--- config.mk ---
export PLATFORM = asap7
export DESIGN_NAME = key_direction_ctrl
export DESIGN_NICKNAME = d
export VERILOG_FILES = /design/src/rtl/key_direction_ctrl.sv
export SDC_FILE = /design/constraint.sdc
export NUM_CORES = 1
export LEC_CHECK = 0
export BUFFER_PORTS_ARGS = -buffer_cell BUFx2_ASAP7_75t_R
export CAP_MARGIN = 15
export CORE_MARGIN = 1.2
export CORE_UTILIZATION = 55
export CORNER = BC
export DETAILED_ROUTE_END_ITERATION = 8
export MAX_ROUTING_LAYER = M5
export PLACE_DENSITY = 0.77
export SYNTH_ARGS = -nofsm -noshare
export SYNTH_HDL_FRONTEND = slang
export SYNTH_SLANG_ARGS = --single-unit
--- constraint.sdc ---
# times in ps, capacitances in fF
create_clock -name clock_25 -period 189 [get_ports clock_25]
set_input_delay 37.8 -clock clock_25 [delete_from_list [all_inputs] [get_ports clock_25]]
set_output_delay 37.8 -clock clock_25 [all_outputs]
set_load 1 [all_outputs]
--- src/rtl/key_direction_ctrl.sv ---
// Pushbutton front end for snake_game: synchronises and debounces KEY2/KEY3, queues at most
// one turn per game step and commits it to the heading on the next game_tik rising edge.
module key_direction_ctrl #(
    parameter int unsigned DEBOUNCE_CYCLES = 250000,
    parameter int unsigned DEB_CNT_BIT     = 18,
    parameter logic [1:0]  INIT_DIR        = 2'b00
) (
    input  logic       clock_25,
    input  logic       reset,
    input  logic       game_tik,
    input  logic       game_enable,
    input  logic       right_P,
    input  logic       left_P,
    output logic [1:0] direction,
    output logic       dir_update,
    output logic       turn_pending
);

    localparam logic [DEB_CNT_BIT-1:0] DEB_LAST = DEB_CNT_BIT'(DEBOUNCE_CYCLES - 1);

    typedef enum logic [1:0] {
        StIdle  = 2'b00,
        StPendR = 2'b01,
        StPendL = 2'b10
    } state_e;

    // Bit 0 is the right key, bit 1 the left key throughout.
    logic [1:0]             raw_keys;
    logic [1:0]             key_s1_q;
    logic [1:0]             key_s2_q;
    logic [1:0]             key_deb_q;
    logic [1:0]             key_deb_prev_q;
    logic [1:0]             key_arm_q;
    logic [1:0]             live_q;
    logic [DEB_CNT_BIT-1:0] deb_cnt_q [2];
    logic [2:0]             tik_q;
    logic [1:0]             press;
    logic                   tick_rise;
    state_e                 state_q;

    assign raw_keys = {left_P, right_P};

    // A key only arms once it has been seen released after reset, so a key held through
    // reset release needs a full release/press before it can queue a turn.
    always_ff @(posedge clock_25 or negedge reset) begin
        if (!reset) begin
            key_s1_q       <= '1;
            key_s2_q       <= '1;
            key_deb_q      <= '1;
            key_deb_prev_q <= '1;
            key_arm_q      <= '0;
            live_q         <= '0;
            tik_q          <= '1;
            for (int i = 0; i < 2; i++) begin
                deb_cnt_q[i] <= '0;
            end
        end else begin
            key_s1_q       <= raw_keys;
            key_s2_q       <= key_s1_q;
            key_deb_prev_q <= key_deb_q;
            live_q         <= {live_q[0], 1'b1};
            tik_q          <= {tik_q[1:0], game_tik};
            key_arm_q      <= key_arm_q | ({2{live_q[1]}} & key_s2_q);
            for (int i = 0; i < 2; i++) begin
                if (key_s2_q[i] == key_deb_q[i]) begin
                    deb_cnt_q[i] <= '0;
                end else if (deb_cnt_q[i] >= DEB_LAST) begin
                    key_deb_q[i] <= key_s2_q[i];
                    deb_cnt_q[i] <= '0;
                end else begin
                    deb_cnt_q[i] <= deb_cnt_q[i] + DEB_CNT_BIT'(1);
                end
            end
        end
    end

    assign press     = key_arm_q & key_deb_prev_q & ~key_deb_q;
    assign tick_rise = tik_q[1] & ~tik_q[2];

    // A press seen together with tick_rise in idle is queued for the following tick.
    always_ff @(posedge clock_25 or negedge reset) begin
        if (!reset) begin
            state_q      <= StIdle;
            direction    <= INIT_DIR;
            dir_update   <= 1'b0;
            turn_pending <= 1'b0;
        end else begin
            dir_update <= 1'b0;
            if (!game_enable) begin
                state_q      <= StIdle;
                turn_pending <= 1'b0;
            end else begin
                case (state_q)
                    StIdle: begin
                        if (press == 2'b01) begin
                            state_q      <= StPendR;
                            turn_pending <= 1'b1;
                        end else if (press == 2'b10) begin
                            state_q      <= StPendL;
                            turn_pending <= 1'b1;
                        end
                    end
                    StPendR: begin
                        if (tick_rise) begin
                            direction    <= direction + 2'd1;
                            dir_update   <= 1'b1;
                            state_q      <= StIdle;
                            turn_pending <= 1'b0;
                        end
                    end
                    StPendL: begin
                        if (tick_rise) begin
                            direction    <= direction - 2'd1;
                            dir_update   <= 1'b1;
                            state_q      <= StIdle;
                            turn_pending <= 1'b0;
                        end
                    end
                    default: begin
                        state_q      <= StIdle;
                        turn_pending <= 1'b0;
                    end
                endcase
            end
        end
    end

endmodule

--- asap7_excerpts/config.mk ---
# Some lines of asap7/config.mk
# A value set with ?= is a default, which the design's own settings replace.
export DONT_USE_CELLS          = *x1p*_ASAP7* *xp*_ASAP7*
export DONT_USE_CELLS          += SDF* ICG*
export MIN_ROUTING_LAYER       ?= M2
export MIN_CLK_ROUTING_LAYER   ?= M4
export MAX_ROUTING_LAYER       ?= M7
--- asap7_excerpts/tech.lef ---
# Some lines of asap7/lef/asap7_tech_1x_201209.lef
LAYER M1
  TYPE ROUTING ;
  DIRECTION VERTICAL ;
  PITCH 0.036 ;
  WIDTH 0.018 ;
END M1
LAYER M2
  TYPE ROUTING ;
  DIRECTION HORIZONTAL ;
  WIDTH 0.018 ;
  PITCH 0.045 0.036 ;
END M2
LAYER M3
  TYPE ROUTING ;
  DIRECTION VERTICAL ;
  PITCH 0.036 ;
  WIDTH 0.018 ;
END M3
LAYER M4
  TYPE ROUTING ;
  DIRECTION HORIZONTAL ;
  PITCH 0.048 ;
  WIDTH 0.024 ;
END M4
LAYER M5
  TYPE ROUTING ;
  DIRECTION VERTICAL ;
  PITCH 0.048 ;
  WIDTH 0.024 ;
END M5
LAYER M6
  TYPE ROUTING ;
  DIRECTION HORIZONTAL ;
  PITCH 0.064 ;
  WIDTH 0.032 ;
END M6
LAYER M7
  TYPE ROUTING ;
  DIRECTION VERTICAL ;
  PITCH 0.064 ;
  WIDTH 0.032 ;
  TYPE ROUTING ;
  DIRECTION VERTICAL ;
END M7
# Some lines of asap7/lef/asap7sc7p5t_28_R_1x_220121a.lef
SITE asap7sc7p5t
  CLASS CORE ;
  SIZE 0.054 BY 0.270 ;
END asap7sc7p5t
--- asap7_excerpts/setRC.tcl ---
# Some lines of asap7/setRC.tcl
# kohm/um and fF/um, for estimates until the routed wires are extracted.
set_layer_rc -layer M2 -resistance 4.62311E-02 -capacitance 1.84542E-01
set_layer_rc -layer M3 -resistance 3.63251E-02 -capacitance 1.53955E-01
set_layer_rc -layer M4 -resistance 2.03083E-02 -capacitance 1.89434E-01
set_layer_rc -layer M5 -resistance 1.93005E-02 -capacitance 1.71593E-01
set_layer_rc -layer M6 -resistance 1.18619E-02 -capacitance 1.76146E-01
set_layer_rc -layer M7 -resistance 1.25311E-02 -capacitance 1.47030E-01
set_wire_rc -signal -resistance 3.23151E-02 -capacitance 1.73323E-01
set_wire_rc -clock -resistance 5.13971E-02 -capacitance 1.44549E-01
--- asap7_excerpts/cells.lib ---
/* An excerpt, not the whole library; the values are those that the flow read. Cells: for some kinds
   of gate, the type with the most total area after synthesis (run 1). Some cells of the worst setup
   path after synthesis (run 1) are included. Some of that path's arcs have their delay table, in
   full. The other tables are samples, cut to their first index points. Units and nominal
   conditions, the same in each file, are given once. Other cells, attributes and tables are
   omitted. */
/* asap7/lib/NLDM/asap7sc7p5t_SIMPLE_RVT_FF_nldm_211120.lib.gz */
library (asap7sc7p5t_SIMPLE_RVT_FF_nldm_250407) {
  delay_model : table_lookup;
  capacitive_load_unit (1,ff);
  leakage_power_unit : "1pW";
  time_unit : "1ps";
  voltage_unit : "1V";
  input_threshold_pct_fall : 50;
  input_threshold_pct_rise : 50;
  nom_temperature : 0;
  nom_voltage : 0.77;
  output_threshold_pct_fall : 50;
  output_threshold_pct_rise : 50;
  slew_lower_threshold_pct_fall : 10;
  slew_lower_threshold_pct_rise : 10;
  slew_upper_threshold_pct_fall : 90;
  slew_upper_threshold_pct_rise : 90;
  operating_conditions (FF_0.77_0) {
    process : 1;
    temperature : 0;
    voltage : 0.77;
  }
  lu_table_template (delay_template_7x7) {
    variable_1 : input_net_transition;
    variable_2 : total_output_net_capacitance;
  }
  power_lut_template (power_template_7x7) {
    variable_1 : input_transition_time;
    variable_2 : total_output_net_capacitance;
  }
  cell (AND2x2_ASAP7_75t_R) {
    area : 0.08748;
    pin (Y) {
      direction : output;
      function : "(A * B)";
      timing () {
        related_pin : "B";
        timing_sense : positive_unate;
        timing_type : combinational;
        cell_rise (delay_template_7x7) {
          index_1 ("5, 10, 20, 40, 80, 160, 320");
          index_2 ("1.44, 2.88, 5.76, 11.52, 23.04, 46.08, 92.16");
          values ( \
            "14.5526, 17.064, 21.3821, 29.3052, 44.6323, 75.0805, 135.871", \
            "16.0074, 18.5079, 22.8394, 30.7643, 46.0984, 76.553, 137.348", \
            "18.674, 21.1732, 25.5252, 33.439, 48.7714, 79.2408, 140.036", \
            "22.2, 24.7497, 29.1523, 37.1895, 52.5519, 83.0027, 143.811", \
            "26.787, 29.3834, 33.8191, 41.8233, 57.2419, 87.7866, 148.593", \
            "32.2677, 35.0826, 39.6322, 47.6557, 62.9111, 93.4601, 154.605", \
            "38.3376, 41.5458, 46.4652, 54.6509, 69.957, 100.328, 161.188" \
          );
        }
      }
    }
    pin (A) {
      direction : input;
      capacitance : 0.565527;
    }
    pin (B) {
      direction : input;
      capacitance : 0.577011;
    }
  }
  cell (AND3x1_ASAP7_75t_R) {
    area : 0.08748;
    cell_leakage_power : 64.4823;
    leakage_power () {
      value : 64.4823;
    }
    pin (Y) {
      direction : output;
      function : "(A * B * C)";
      internal_power () {
        related_pin : "C";
        rise_power (power_template_7x7) {
          index_1 ("5, 10, 20");
          index_2 ("0.72, 1.44");
          values ( \
            "0.362125, 0.371959", \
            "0.351447, 0.361175", \
            "0.34154, 0.347904" \
          );
        }
      }
    }
    pin (A) {
      direction : input;
      capacitance : 0.653322;
    }
    pin (B) {
      direction : input;
      capacitance : 0.612447;
    }
    pin (C) {
      direction : input;
      capacitance : 0.645417;
    }
  }
  cell (NAND2x1_ASAP7_75t_R) {
    area : 0.08748;
    cell_leakage_power : 73.0228;
    leakage_power () {
      value : 73.0228;
    }
    pin (Y) {
      direction : output;
      function : "(!A) + (!B)";
    }
    pin (A) {
      direction : input;
      capacitance : 1.07898;
    }
    pin (B) {
      direction : input;
      capacitance : 1.08055;
    }
  }
  cell (OR3x1_ASAP7_75t_R) {
    area : 0.08748;
    cell_leakage_power : 72.8067;
    leakage_power () {
      value : 72.8067;
    }
    pin (Y) {
      direction : output;
      function : "(A) + (B) + (C)";
    }
    pin (A) {
      direction : input;
      capacitance : 0.653695;
    }
    pin (B) {
      direction : input;
      capacitance : 0.613187;
    }
    pin (C) {
      direction : input;
      capacitance : 0.646268;
    }
  }
  cell (OR4x1_ASAP7_75t_R) {
    area : 0.10206;
    pin (Y) {
      direction : output;
      function : "(A) + (B) + (C) + (D)";
      timing () {
        related_pin : "B";
        timing_sense : positive_unate;
        timing_type : combinational;
        cell_fall (delay_template_7x7) {
          index_1 ("5, 10, 20, 40, 80, 160, 320");
          index_2 ("0.72, 1.44, 2.88, 5.76, 11.52, 23.04, 46.08");
          values ( \
            "23.7375, 26.6206, 31.3224, 39.2383, 53.3601, 80.29, 133.599", \
            "24.6858, 27.5613, 32.2623, 40.1823, 54.3012, 81.2437, 134.549", \
            "26.8262, 29.6945, 34.3977, 42.3257, 56.4516, 83.3903, 136.705", \
            "30.6761, 33.656, 38.4304, 46.4657, 60.6175, 87.5741, 140.866", \
            "36.7553, 39.7957, 44.6894, 52.8877, 67.3359, 94.4555, 147.783", \
            "47.0093, 50.2154, 55.2873, 63.6032, 78.1147, 105.36, 159.013", \
            "63.9752, 67.4709, 72.9623, 81.5975, 96.3486, 123.581, 177.147" \
          );
        }
      }
    }
    pin (A) {
      direction : input;
      capacitance : 0.65693;
    }
    pin (B) {
      direction : input;
      capacitance : 0.613645;
    }
    pin (C) {
      direction : input;
      capacitance : 0.612334;
    }
    pin (D) {
      direction : input;
      capacitance : 0.630443;
    }
  }
  cell (XOR2x2_ASAP7_75t_R) {
    area : 0.16038;
    cell_leakage_power : 157.72;
    leakage_power () {
      value : 157.72;
    }
    pin (Y) {
      direction : output;
      function : "(A * !B) + (!A * B)";
    }
    pin (A) {
      direction : input;
      capacitance : 0.995826;
    }
    pin (B) {
      direction : input;
      capacitance : 1.08174;
    }
  }
}
/* asap7/lib/NLDM/asap7sc7p5t_SEQ_RVT_FF_nldm_220123.lib */
library (asap7sc7p5t_SEQ_RVT_FF_nldm_220123) {
  lu_table_template (delay_template_7x7) {
    variable_1 : input_net_transition;
    variable_2 : total_output_net_capacitance;
  }
  power_lut_template (passive_power_template_7x1) {
    variable_1 : input_transition_time;
  }
  cell (DFFASRHQNx1_ASAP7_75t_R) {
    area : 0.37908;
    leakage_power () {
      value : 190.671;
    }
    pin (QN) {
      direction : output;
      function : "IQN";
      timing () {
        related_pin : "CLK";
        timing_sense : non_unate;
        timing_type : rising_edge;
        cell_fall (delay_template_7x7) {
          index_1 ("5, 10, 20, 40, 80, 160, 320");
          index_2 ("0.72, 1.44, 2.88, 5.76, 11.52, 23.04, 46.08");
          values ( \
            "36.5224, 40.4407, 46.7566, 56.3899, 71.9257, 99.6584, 153.253", \
            "38.0546, 41.9779, 48.2945, 57.9249, 73.4601, 101.169, 154.744", \
            "40.8568, 44.7739, 51.0991, 60.73, 76.2625, 103.966, 157.508", \
            "45.0069, 48.9207, 55.2367, 64.8754, 80.4174, 108.155, 161.747", \
            "50.5199, 54.4289, 60.7485, 70.3828, 85.9414, 113.695, 167.257", \
            "57.7569, 61.6462, 67.9493, 77.5765, 93.1119, 120.851, 174.49", \
            "66.8251, 70.6945, 76.9778, 86.5942, 102.135, 129.85, 183.41" \
          );
        }
      }
    }
    pin (CLK) {
      direction : input;
      capacitance : 0.503152;
      internal_power () {
        when : "(!D * !RESETN * !SETN * !QN)";
        rise_power (passive_power_template_7x1) {
          index_1 ("5, 10");
          values ( \
            "0.3345, 0.32966" \
          );
        }
      }
    }
    pin (D) {
      direction : input;
      capacitance : 0.623429;
    }
    pin (RESETN) {
      direction : input;
      capacitance : 0.802909;
    }
    pin (SETN) {
      direction : input;
      capacitance : 1.16446;
    }
    ff (IQN,IQNN) {
      clear : "!SETN";
      clocked_on : "CLK";
      next_state : "!D";
      preset : "!RESETN";
    }
  }
}
Word level (Yosys, flattened, before mapping)
Cells that the tools add are included.

$lt $le $gt $ge: 2. Reduce and logical (&&, ||, !) cells: 7. Equality and inequality tests: 10. Bitwise gates (word level): 9. Add/subtract/negate cells: 4. Multiplexer cells: 20.

Operators by type and width (count): $mux 18 (4); $add 18x1->18 const B (2); $ge 18x18->1 const B (2); $mux 2 (6); $pmux 2 s2 (2); $mux 1 (7); $and 2x2->2 (3); $reduce_and 2->1 (3); $eq 2x1->1 const B (2); $eq 2x2->1 const B (2); $ne 2x2->1 const B (2); $ne 4x4->1 const B (1); $reduce_and 4->1 (1); $ne 3x2->1 const B (1); $not 1->1 (3); $add 2x1->2 const B (1); $eq 1x1->1 (2); $logic_not 2->1 (1); $not 2->2 (1); $or 2x2->2 (1); $pmux 1 s2 (1); $reduce_bool 2->1 (1); $reduce_or 2->1 (1); $sub 2x1->2 const B (1); $and 1x1->1 (1).

Logic and storage cells: 66. Output and inout port bits: 4. Bits of input ports: 6. Bits in registers: 57.

Logic depth before layout (Yosys ltp)
Gate-level depths: netlist (run 1).

Depth after elaboration: 7. Depth in mapped cells: 7. Depth with buffers taken out: 4.

Worst setup path after synthesis (run 1)
OpenSTA, ideal clock, no wires.

Kind: reg2reg. Start: register deb_cnt_q[18] (netlist bit). End: register deb_cnt_q[31] (netlist bit). Library setup time: 14.6 ps. Data required time: 174.4 ps. Arrival: 193.6 ps. Buffers on the path: 2. Cell stages (with the launch flop): 7. Clock period less this slack: 208.2 ps. Slack: -19.2 ps. Path through: DFFASRHQNx1 -> OR5x1 -> BUFx2 -> OR4x1 -> BUFx3 -> XOR2x2 -> AND2x2.

Cells in the longest elaborated chain, start to end: 3. Elaborated cells between the ends (all ways): 4. Those cells by class: add/sub: 1; order compare: 1; mux: 2.

RTL lines: start: declaration (line 35) `logic [DEB_CNT_BIT-1:0] deb_cnt_q [2];`; start signal: indexed assignment (line 71) `deb_cnt_q[i] <= deb_cnt_q[i] + DEB_CNT_BIT'(1);`; $add 18x1->18 / $ge 18x18->1 (equally long branches) (line 71, 67); $mux 18 * (line 67) `end else if (deb_cnt_q[i] >= DEB_LAST) begin`; $mux 18 * (line 65) `if (key_s2_q[i] == key_deb_q[i]) begin`.

Every way passes the cells marked *; elsewhere a longest branch is shown, timed or not. A chain may end at the register's enable or synchronous reset.

Worst setup path after layout (run 1)
Start: register deb_cnt_q[1] (netlist bit). End: register deb_cnt_q[11] (netlist bit).

The elaborated chain is that of the path after synthesis.

The excerpt's cells in the synthesized netlist (run 1)
Instances and area: DFFASRHQNx1 (count 57, area of all instances 21.608 um^2); AND3x1 (count 18, area of all instances 1.575 um^2); OR3x1 (count 17, area of all instances 1.487 um^2); XOR2x2 (count 9, area of all instances 1.443 um^2); OR4x1 (count 14, area of all instances 1.429 um^2); NAND2x1 (count 16, area of all instances 1.400 um^2); AND2x2 (count 7, area of all instances 0.612 um^2); types not in the excerpt (28) (count 105, area of all instances 10.950 um^2); all cells (count 243, area of all instances 40.503 um^2).

Worst setup path after synthesis (run 1), arc by arc
OpenSTA, ideal clock, no wires.

Kind: reg2reg. Launch clock arrival: 0.0 ps.

Arc by arc: DFFASRHQNx1 (timing arc CLK to QN, transitions rise to fall, input transition 0.0 ps, load capacitance 4.55 fF, cell delay 50.8 ps); OR5x1 (timing arc E to Y, transitions fall to fall, input transition 34.7 ps, load capacitance 0.58 fF, cell delay 34.9 ps); BUFx2 (timing arc A to Y, transitions fall to fall, input transition 10.7 ps, load capacitance 6.39 fF, cell delay 22.0 ps); OR4x1 (timing arc B to Y, transitions fall to fall, input transition 18.8 ps, load capacitance 0.69 fF, cell delay 26.5 ps); BUFx3 (timing arc A to Y, transitions fall to fall, input transition 9.8 ps, load capacitance 8.06 fF, cell delay 20.0 ps); XOR2x2 (timing arc B to Y, transitions fall to rise, input transition 16.4 ps, load capacitance 0.58 fF, cell delay 25.7 ps); AND2x2 (timing arc B to Y, transitions rise to rise, input transition 6.9 ps, load capacitance 0.62 fF, cell delay 13.7 ps).

Arrival: 193.6 ps. Data required time: 174.4 ps. Slack: -19.2 ps.

==> run summary, run 1 <==
Status - finished, final reports clean
Filler Cell Count - 331
Post-Place Cells - 402
Crit share post-route - 99.43%
Final Hold Vio Count - 0
Largest net degree at the start of global routing - 40
Die Area - 120.6 um2
Routed length per placed instance - 1.548 um
Dpl cell area - 48.19 um2
Most common cell after layout, fill and taps aside - TIEHIx1
Vias in the first global route - 2,491
Total grt overflow - 0
Min-Delay Path Class - in2async
Synthesized area per cell - 0.1667 um2
Min Hold Slack - 2.545 ps
MaxCap Viol Count - 0
Worst Path Arrival - 219 ps
Mapped Area - 40.50 um2
Synth Warn # - 1
Finish-stage setup viols - 0
Crit. Startpoint - deb_cnt_q[1]
Worst Skew - 4.554 ps
Setup Crit Path Kind - reg2reg
Vias per inst - 6.240
PwrDens - 13,890 nW/um2
M2 global-route usage - 15.09%
Yosys cell types - 35
Ys async rst share - 100.0%
Die Y - 10.98 um
Initial core utilization - 56.72%
DRT iter0 DRCs - 92
Crit path max fanout - 5
Routing usage on M3 - 14.36%
Worst-path clk slew - 23 ps
Worst-margin pin slew - 62.60 ps
First-pass GRT wire length - 1100 um
Clk Latency, worst-skew pair - 45 ps
Final nets - 368
Antenna Nets Post-Route - 0
Relative slew slack - 80.44%
Share of cells above drive strength 1 - 34.06%
Worst r2r path cells - 4
Core ar. - 71.41 um2
I/O pins - 10
Synth Flop Type - DFFASRHQNx1
First-pass detailed-route iteration total - 2
Final WL - 664 um
P&R area growth vs syn - 25.45%
Worst setup endpoint - deb_cnt_q[11]
Final core utilization - 71.15%
Critical Path End Type - flop
Pins over their slew limit - 0
CTS buffer count - 9
Placer congestion estimate - 0.6028
CP Launch Type - flop
Antenna cells - 0
Final instance area - 50.81 um2
Global routing M4 resource utilization - 1.742%
Peak supply drop - 3.546 mV
Crit path required time - 220 ps
Drc violations - 0
Detailed Place HPWL - 474.9 um
FF-to-FF End - deb_cnt_q[11]
Cell row count - 31
Vias - 2,677
CTS tree - built
Max H-tree Level - 3
Max Freq - 5.321 GHz
Die X-Extent - 10.98 um
Longest Clk Path Bufs - 2
PortBufs - 9
Flop2flop setup slack - 1 ps
Final min period - 187.9 ps
Seq cells post-synth - 57
Register area share after synthesis - 53.35%
Sink Count - 57
Commonest non-fill, non-tap cells in the layout - 58 x TIEHIx1, 57 x DFFASRHQNx1, 41 x BUFx3
CTS Root Cell - BUFx2
GRT Total Usage - 8.981%
Global route hottest layer - M2
RSZ-0062 raised after global routing - yes
Mapped Cells - 243
Final std cells w/o fill - 429
Leakage power - 26.69 nW
Worst reg2reg startpoint - deb_cnt_q[1]
Setup TNS - 0 ps
where the power goes:
group | switching (W) | internal [W]
sequential | 0.00000582 | 0.000285
clock | 0.000175 | 0.000179
combinational | 0.0000362 | 0.0000247
total | 0.000217 | 0.000489
what timing repair did:
action	in CTS	in global routing
gates resized for setup	0	1
setup endpoints to repair	13	14
gates cloned	0	1
hold endpoints to repair	3	3
hold buffers	3	3
setup buffers	1	3
pin swaps	0	3
registers in the layout, summed over array words and instances (netlist names):
| name | flops |
|---|---|
| key_s1_q | 2 |
| key_deb_prev_q | 2 |
| direction | 2 |
| dir_update | 1 |
| tik_q | 3 |
| key_arm_q | 2 |
| live_q | 2 |
| key_s2_q | 2 |
| deb_cnt_q | 36 |
| state_q | 2 |
| key_deb_q | 2 |
| turn_pending | 1 |
kinds of logic (layout without fill, tap and decap cells):
logic type | count (synthesis) | in the layout | synth area share [%]
xor+xnor | 11 | 11 | 4.356
simple gates | 104 | 104 | 25.05
flops | 57 | 57 | 53.35
other cells | 1 | 58 | 0.1080
compound gates | 39 | 40 | 12.31
buf+inv | 31 | 97 | 4.824
synth_stat cells (all sizes together) (5+ instances only):
cell type	number	area [um2]
OR2	5	0.4374
DFFASRHQN	57	21.61
AND3	24	2.187
NAND2	16	1.400
BUF	10	1.035
OA211	9	1.050
OR4	14	1.429
AND2	9	0.9040
OR3	17	1.487
XOR2	9	1.443
OAI21	12	1.400
INV	21	0.9185
critical path, cell delays in order (launching register included):
cell,delay [ps]
DFFASRHQNx1,49
OR5x1,40
OR4x1,42
XOR2x2,30
AND2x4,13
layer usage:
metal,routed length [um],vias up
M1,-,1040
M2,234,1494
M3,364,129
M4,50,14
M5,15,0
M6,0,0
M7,0,-
metrics by stage:
stage	power (W)	setup slack [ps]
5_1_grt	0.0007254	-0.9146
3_3_place_gp	0.0003557	-1.325
6_report	0.0007059	1.082
2_1_floorplan	0.0003364	-12.18
4_1_cts	0.0007043	0.3626
3_5_place_dp	0.0003563	-2.417
worst min-delay path by stage:
stage | to | cells after the start
final | direction[1] | 2
after global routing | state_q[1] | 2
after CTS | key_s1_q[0] | 2
after detailed placement | key_s2_q[1] | 1
after global placement | tik_q[1] | 1
after floorplan | key_deb_prev_q[0] | 0
area by class of cell:
| type | count | area, um2 | share of cell area [%] |
|---|---|---|---|
| clock buffers | 13 | 1.414 | 2.783 |
| clock inverters | 3 | 0.2479 | 0.4878 |
| multi-input cells | 155 | 17.01 | 33.49 |
| repair buffers | 60 | 5.263 | 10.36 |
| well taps | 62 | 1.808 | 3.558 |
| flip-flops and latches | 57 | 21.61 | 42.53 |
| inverters | 21 | 0.9185 | 1.808 |
| tie cells | 58 | 2.537 | 4.993 |
(Power assumes the default switching activity.)
==> inputs of run 2 (changes only) <==
PLACE_DENSITY = not set   (was 0.77)
PLACE_DENSITY_LB_ADDON = 0.15   (was not set)
==> run summary, run 2 (synthesis gave the netlist of run 1 again) <==
Final Hold Vio Count - 0 (unchanged)
Crit path max fanout - 5 (unchanged)
Status - finished, final reports clean
Setup Crit Path Kind - reg2reg
Die X-Extent - 10.98 um (unchanged)
Antenna Nets Post-Route - 0 (unchanged)
Die Y - 10.98 um (unchanged)
Sink Count - 57 (unchanged)
Vias per inst - 6.241 (about the same)
CTS Root Cell - BUFx2
Cell row count - 31 (unchanged)
First-pass GRT wire length - 1101 um (about the same)
Routed length on M4 - 48 um (-4.0%)
Filler Cell Count - 369 (+11%)
Critical Path End Type - flop
CTS buffer count - 9 (unchanged)
Share of cells above drive strength 1 - 35.39% (+1.3 points)
Final nets - 374 (+1.6%)
Worst Path Arrival - 220 ps (about the same)
Worst-margin pin slew - 128.3 ps (+65.66 ps)
I/O pins - 10 (unchanged)
Final WL - 659 um (-0.75%)
Pins over their slew limit - 0 (unchanged)
Final instance area - 50.94 um2 (+0.26%)
Worst Skew - 4.494 ps (-0.05970 ps)
Leakage power - 26.89 nW (+0.75%)
Largest net degree at the start of global routing - 32 (-20%)
WL M2 - 226 um (-3.4%)
MaxCap Viol Count - 0 (unchanged)
Final min period - 187.8 ps (-0.06992 ps)
Core ar. - 71.41 um2 (unchanged)
CTS tree - built
Routed length per placed instance - 1.515 um (-2.1%)
Crit path required time - 221 ps (about the same)
Max reg flops - 36 (unchanged)
Placer congestion estimate - 0.6140 (+1.9%)
Clk Latency, worst-skew pair - 46 ps (about the same)
Min-Delay Path Class - in2async
Relative slew slack - 59.92% (-21 points)
RSZ-0062 raised after global routing - yes
CP Launch Type - flop
Initial core utilization - 56.72% (unchanged)
Crit share post-route - 99.39% (about the same)
Worst r2r path cells - 4 (unchanged)
Die Area - 120.6 um2 (unchanged)
Dpl cell area - 48.62 um2 (+0.91%)
Total grt overflow - 0 (unchanged)
Commonest non-fill, non-tap cells in the layout - 58 x TIEHIx1, 57 x DFFASRHQNx1, 48 x BUFx3
Antenna cells - 0 (unchanged)
Worst-path clk slew - 26 ps (+3 ps)
Min Hold Slack - 4.131 ps (+1.586 ps)
First-pass detailed-route iteration total - 4 (+2)
P&R area growth vs syn - 25.77%
Max H-tree Level - 3 (unchanged)
PwrDens - 12,690 nW/um2 (-8.7%)
Vias - 2,715 (+1.4%)
Reg with most FFs - deb_cnt_q
Detailed Place HPWL - 481.3 um (+1.3%)
Vias in the first global route - 2,543 (+2.1%)
Peak supply drop - 2.982 mV (-16%)
Most common cell after layout, fill and taps aside - TIEHIx1
WL M3 - 363 um (-0.27%)
PortBufs - 9 (unchanged)
Longest Clk Path Bufs - 2 (unchanged)
Drc violations - 0 (unchanged)
GRT Total Usage - 8.939% (-0.042 points)
Max Freq - 5.323 GHz (about the same)
DRT iter0 DRCs - 69 (-25%)
Largest registers - deb_cnt_q (36), tik_q (3)
Finish-stage setup viols - 0 (unchanged)
==> run 2: cell types whose count changed in the layout (fill, tap and decap cells not counted) <==
cell    delta
BUFx3      +7
BUFx8      -3
INVx5      +3
INVx4      +2
BUFx12     -1
BUFx6f     -1
INVx3      -1
OR4x1      -1
OR4x2      +1
==> run 2: path summary, 6_finish.rpt <==
check,to,from,slack (ps)
max,deb_cnt_q[11],deb_cnt_q[4],1
min,deb_cnt_q[32],reset,4
max reg2reg,deb_cnt_q[11],deb_cnt_q[4],1
min reg2reg,key_s2_q[0],key_s1_q[0],31
max in group asynchronous,deb_cnt_q[3],reset,108
min in group clock_25,dir_update,game_enable,7
==> run 2: through the flow <==
step	setup WS [ps]	total power (W)	utilization (%)	TNS, ps	std cells
final	1.152	0.0006464	71.34	0	435
after global routing	-1.142	0.0006675	71.34	-3.251	435
after CTS	1.190	0.0006461	70.66	0	430
after detailed placement	1.804	0.0003582	68.09	0	407
after global placement	3.939	0.0003575	68.09	0	407
after floorplan	-12.18	0.0003364	-	-114.7	300
==> run 2: repair_timing <==
| action | in CTS | in global routing |
|---|---|---|
| cloned | 0 | 1 |
| hold buffers | 6 | 0 |
| setup endpoints to repair | 2 | 21 |
| resized for setup | 0 | 1 |
| hold endpoints to repair | 3 | 0 |
| setup buffers | 1 | 4 |
| pin swaps | 0 | 7 |
==> run 2: power breakdown <==
group           total, W  leakage, nW  internal [W]  switching, W
Sequential      0.000291         6.01      0.000285    0.00000590
Combinational  0.0000626         20.0     0.0000262     0.0000364
Clock           0.000292        0.897     0.0000906      0.000202
==> run 2: layout make-up <==
class | instances | area, um2 | area share, %
clock inverter | 7 | 0.6561 | 1.288
inverter | 21 | 0.9185 | 1.803
tap | 62 | 1.808 | 3.549
tie | 58 | 2.537 | 4.980
multi-input combinational | 155 | 17.03 | 33.43
clock buffer | 9 | 0.6561 | 1.288
timing repair buffer | 66 | 5.730 | 11.25
sequential | 57 | 21.61 | 42.42
==> run 2: worst max-delay path, stage by stage, from the launching register on <==
cell and delay, ps:
DFFASRHQNx1 56, OR5x1 37, OR4x2 40, XOR2x2 28, AND2x4 13
==> run 2: metal layers <==
layer | vias up | track usage (%) | share of wire [%]
M7 | - | - | 0
M6 | 0 | - | 0
M5 | 0 | 2.758 | 3.0
M4 | 19 | 1.479 | 7.3
M3 | 128 | 14.79 | 55
M2 | 1516 | 14.38 | 34
M1 | 1052 | - | -
==> inputs of run 3 (changes only) <==
CELL_PAD_IN_SITES_DETAIL_PLACEMENT = 1   (was not set)
CELL_PAD_IN_SITES_GLOBAL_PLACEMENT = 1   (was not set)
CORE_UTILIZATION = 25   (was 55)
GPL_TIMING_DRIVEN = 0   (was not set)
==> run summary, run 3 (synthesis gave the netlist of run 1 again) <==
Status - finished with violations
Failing checks - negative setup slack
Final nets - 373 (-0.27%)
Cells along the critical path - BUFx2, OR3x1, OR4x2, XOR2x2, AND2x4
Max Freq - 5.162 GHz (-3.0%)
Max reg flops - 36 (unchanged)
DRT iter0 DRCs - 80 (+16%)
Reg with most FFs - deb_cnt_q
Slowest cell on the critical path - OR4x2
Die Y - 15.13 um (+38%)
Crit path required time - 221 ps (about the same)
Final Hold Vio Count - 0 (unchanged)
Largest delay share family, worst path - simple AND/OR/NAND/NOR gates
PortBufs - 9 (unchanged)
RSZ-0062 raised after global routing - yes
NetSw - 0.0002029 W (-17%)
Commonest non-fill, non-tap cells in the layout - 58 x TIEHIx1, 57 x DFFASRHQNx1, 36 x BUFx3
CP Launch Type - flop
Peak supply drop - 4.069 mV (+36%)
Routed length per placed instance - 1.659 um (+9.5%)
Worst Skew - 2.908 ps (-1.586 ps)
Final std cells w/o fill - 461 (+6.0%)
Worst-margin pin slew - 208.0 ps (+79.75 ps)
Flop pwr share - 41.2% (-3.9 points)
Die X-Extent - 15.13 um (+38%)
Crit path max fanout - 6 (+1)
Finish-stage setup viols - 11 (+11)
Post-Place Cells - 401 (-1.5%)
Min Hold Slack - 10.79 ps (+6.664 ps)
Clk Latency, worst-skew pair - 46 ps (about the same)
Max H-tree Level - 3 (unchanged)
Detailed Place HPWL - 461.8 um (-4.1%)
PwrDens - 13,470 nW/um2 (+6.1%)
CTS Root Cell - BUFx4
Final WL - 765 um (+16%)
Net Sw Frac - 28.43% (-9.4 points)
Vias per inst - 5.889 (-5.6%)
Sink Count - 57 (unchanged)
Antenna Nets Post-Route - 0 (unchanged)
Largest net degree at the start of global routing - 58 (+81%)
Total grt overflow - 0 (unchanged)
Setup Crit Path Kind - reg2reg
Drc violations - 0 (unchanged)
Clock share of power - 48.9% (+3.7 points)
MaxCap Viol Count - 0 (unchanged)
Internal power - 0.0005108 W (+27%)
Setup WS post-layout - -4.715 ps (-5.867 ps)
Vias in the first global route - 2,542 (-0.039%)
Final core utilization - 33.77% (-38 points)
First-pass detailed-route iteration total - 2 (-2)
Most common cell after layout, fill and taps aside - TIEHIx1
GRT Total Usage - 5.683% (-3.3 points)
Filler Cell Count - 850 (+130%)
Buffers plus inverters on the worst setup path - 1 (+1)
Relative slew slack - 35.00% (-25 points)
Die Area - 228.9 um2 (+90%)
P&R area growth vs syn - 30.85%
Leakage power - 28.32 nW (+5.3%)
Largest registers - deb_cnt_q (36), tik_q (3)
Initial core utilization - 25.81% (-31 points)
Placer congestion estimate - 0.5176 (-16%)
Worst-path clk slew - 14 ps (-12 ps)
CTS tree - built
Min-Delay Path Class - in2reg
Final min period - 193.7 ps (+5.867 ps)
Pins over their slew limit - 0 (unchanged)
Share of cells above drive strength 1 - 35.50% (+0.11 points)
Cell row count - 46 (+48%)
Longest Clk Path Bufs - 2 (unchanged)
I/O pins - 10 (unchanged)
Critical Path End Type - flop
First-pass GRT wire length - 1261 um (+15%)
Worst Path Arrival - 226 ps (+6 ps)
Vias - 2,715 (unchanged)
Core ar. - 156.9 um2 (+120%)
Max incr delay on CP - 43 ps (-13 ps)
Crit share post-route - 102.5% (+3.1 points)
Antenna cells - 0 (unchanged)
Logic pwr share - 9.9% (+0.2 points)
CTS buffer count - 9 (unchanged)
[run 3: layout make-up]
| class | instances | area [um2] | share of cell area, % |
|---|---|---|---|
| flip-flops and latches | 57 | 21.61 | 40.77 |
| well taps | 92 | 2.683 | 5.062 |
| plain buffers | 9 | 1.166 | 2.201 |
| repair buffers | 57 | 5.278 | 9.959 |
| inverters | 21 | 0.9185 | 1.733 |
| multi-input cells | 154 | 17.29 | 32.63 |
| tie cells | 58 | 2.537 | 4.787 |
| clock buffers | 13 | 1.516 | 2.861 |
[run 3: timing repair]
| item | CTS | global route |
|---|---|---|
| setup buffers | 31 | 7 |
| pin swaps | 15 | 12 |
| resized for setup | 16 | 4 |
| hold buffers | 4 | 2 |
| gates cloned | 4 | 0 |
| endpoints found under the hold margin | 3 | 2 |
| setup endpoints to repair | 34 | 34 |
[run 3: metal layers]
metal / GRT usage [%] / vias to the layer above / routed length [um] / part of all wire [%]
M1: - / 1044 / - / -
M2: 9.729 / 1600 / 332 / 43
M3: 8.337 / 56 / 385 / 50
M4: 1.968 / 15 / 32 / 4.2
M5: 1.367 / 0 / 15 / 2.0
M6: - / 0 / 0 / 0
M7: - / - / 0 / 0
[run 3: power by group through the flow]
stage | sequential [W] | clock, W | combinational [W]
2_1_floorplan | 0.000303 | 0 | 0.0000337
3_3_place_gp | 0.000304 | 0 | 0.0000483
3_5_place_dp | 0.000304 | 0 | 0.0000484
4_1_cts | 0.000294 | 0.000357 | 0.0000671
5_1_grt | 0.000294 | 0.000372 | 0.0000756
6_report | 0.000294 | 0.000349 | 0.0000709
[run 3: stage by stage]
stage / TNS, ps / total power, W / worst slack, ps / instance area [um2]
floorplan: -114.7 / 0.0003364 / -12.18 / 43.14
global placement: -488.1 / 0.0003524 / -22.80 / 46.48
detailed placement: -495.0 / 0.0003526 / -22.58 / 46.48
CTS: -70.88 / 0.0007176 / -11.26 / 52.07
global route: -113.5 / 0.0007415 / -8.825 / 53.00
finish: -27.41 / 0.0007138 / -4.715 / 53.00
[run 3: final timing paths]
check | startpoint | end | slack, ps | cells after the start
max | deb_cnt_q[6] | deb_cnt_q[11] | -5 | 5
min | game_enable | dir_update | 11 | 2
max reg2reg | deb_cnt_q[6] | deb_cnt_q[11] | -5 | 5
min reg2reg | tik_q[0] | tik_q[1] | 30 | 1
max in group asynchronous | reset | key_deb_q[0] | 76 | 1
min in group asynchronous | reset | direction[0] | 33 | 1
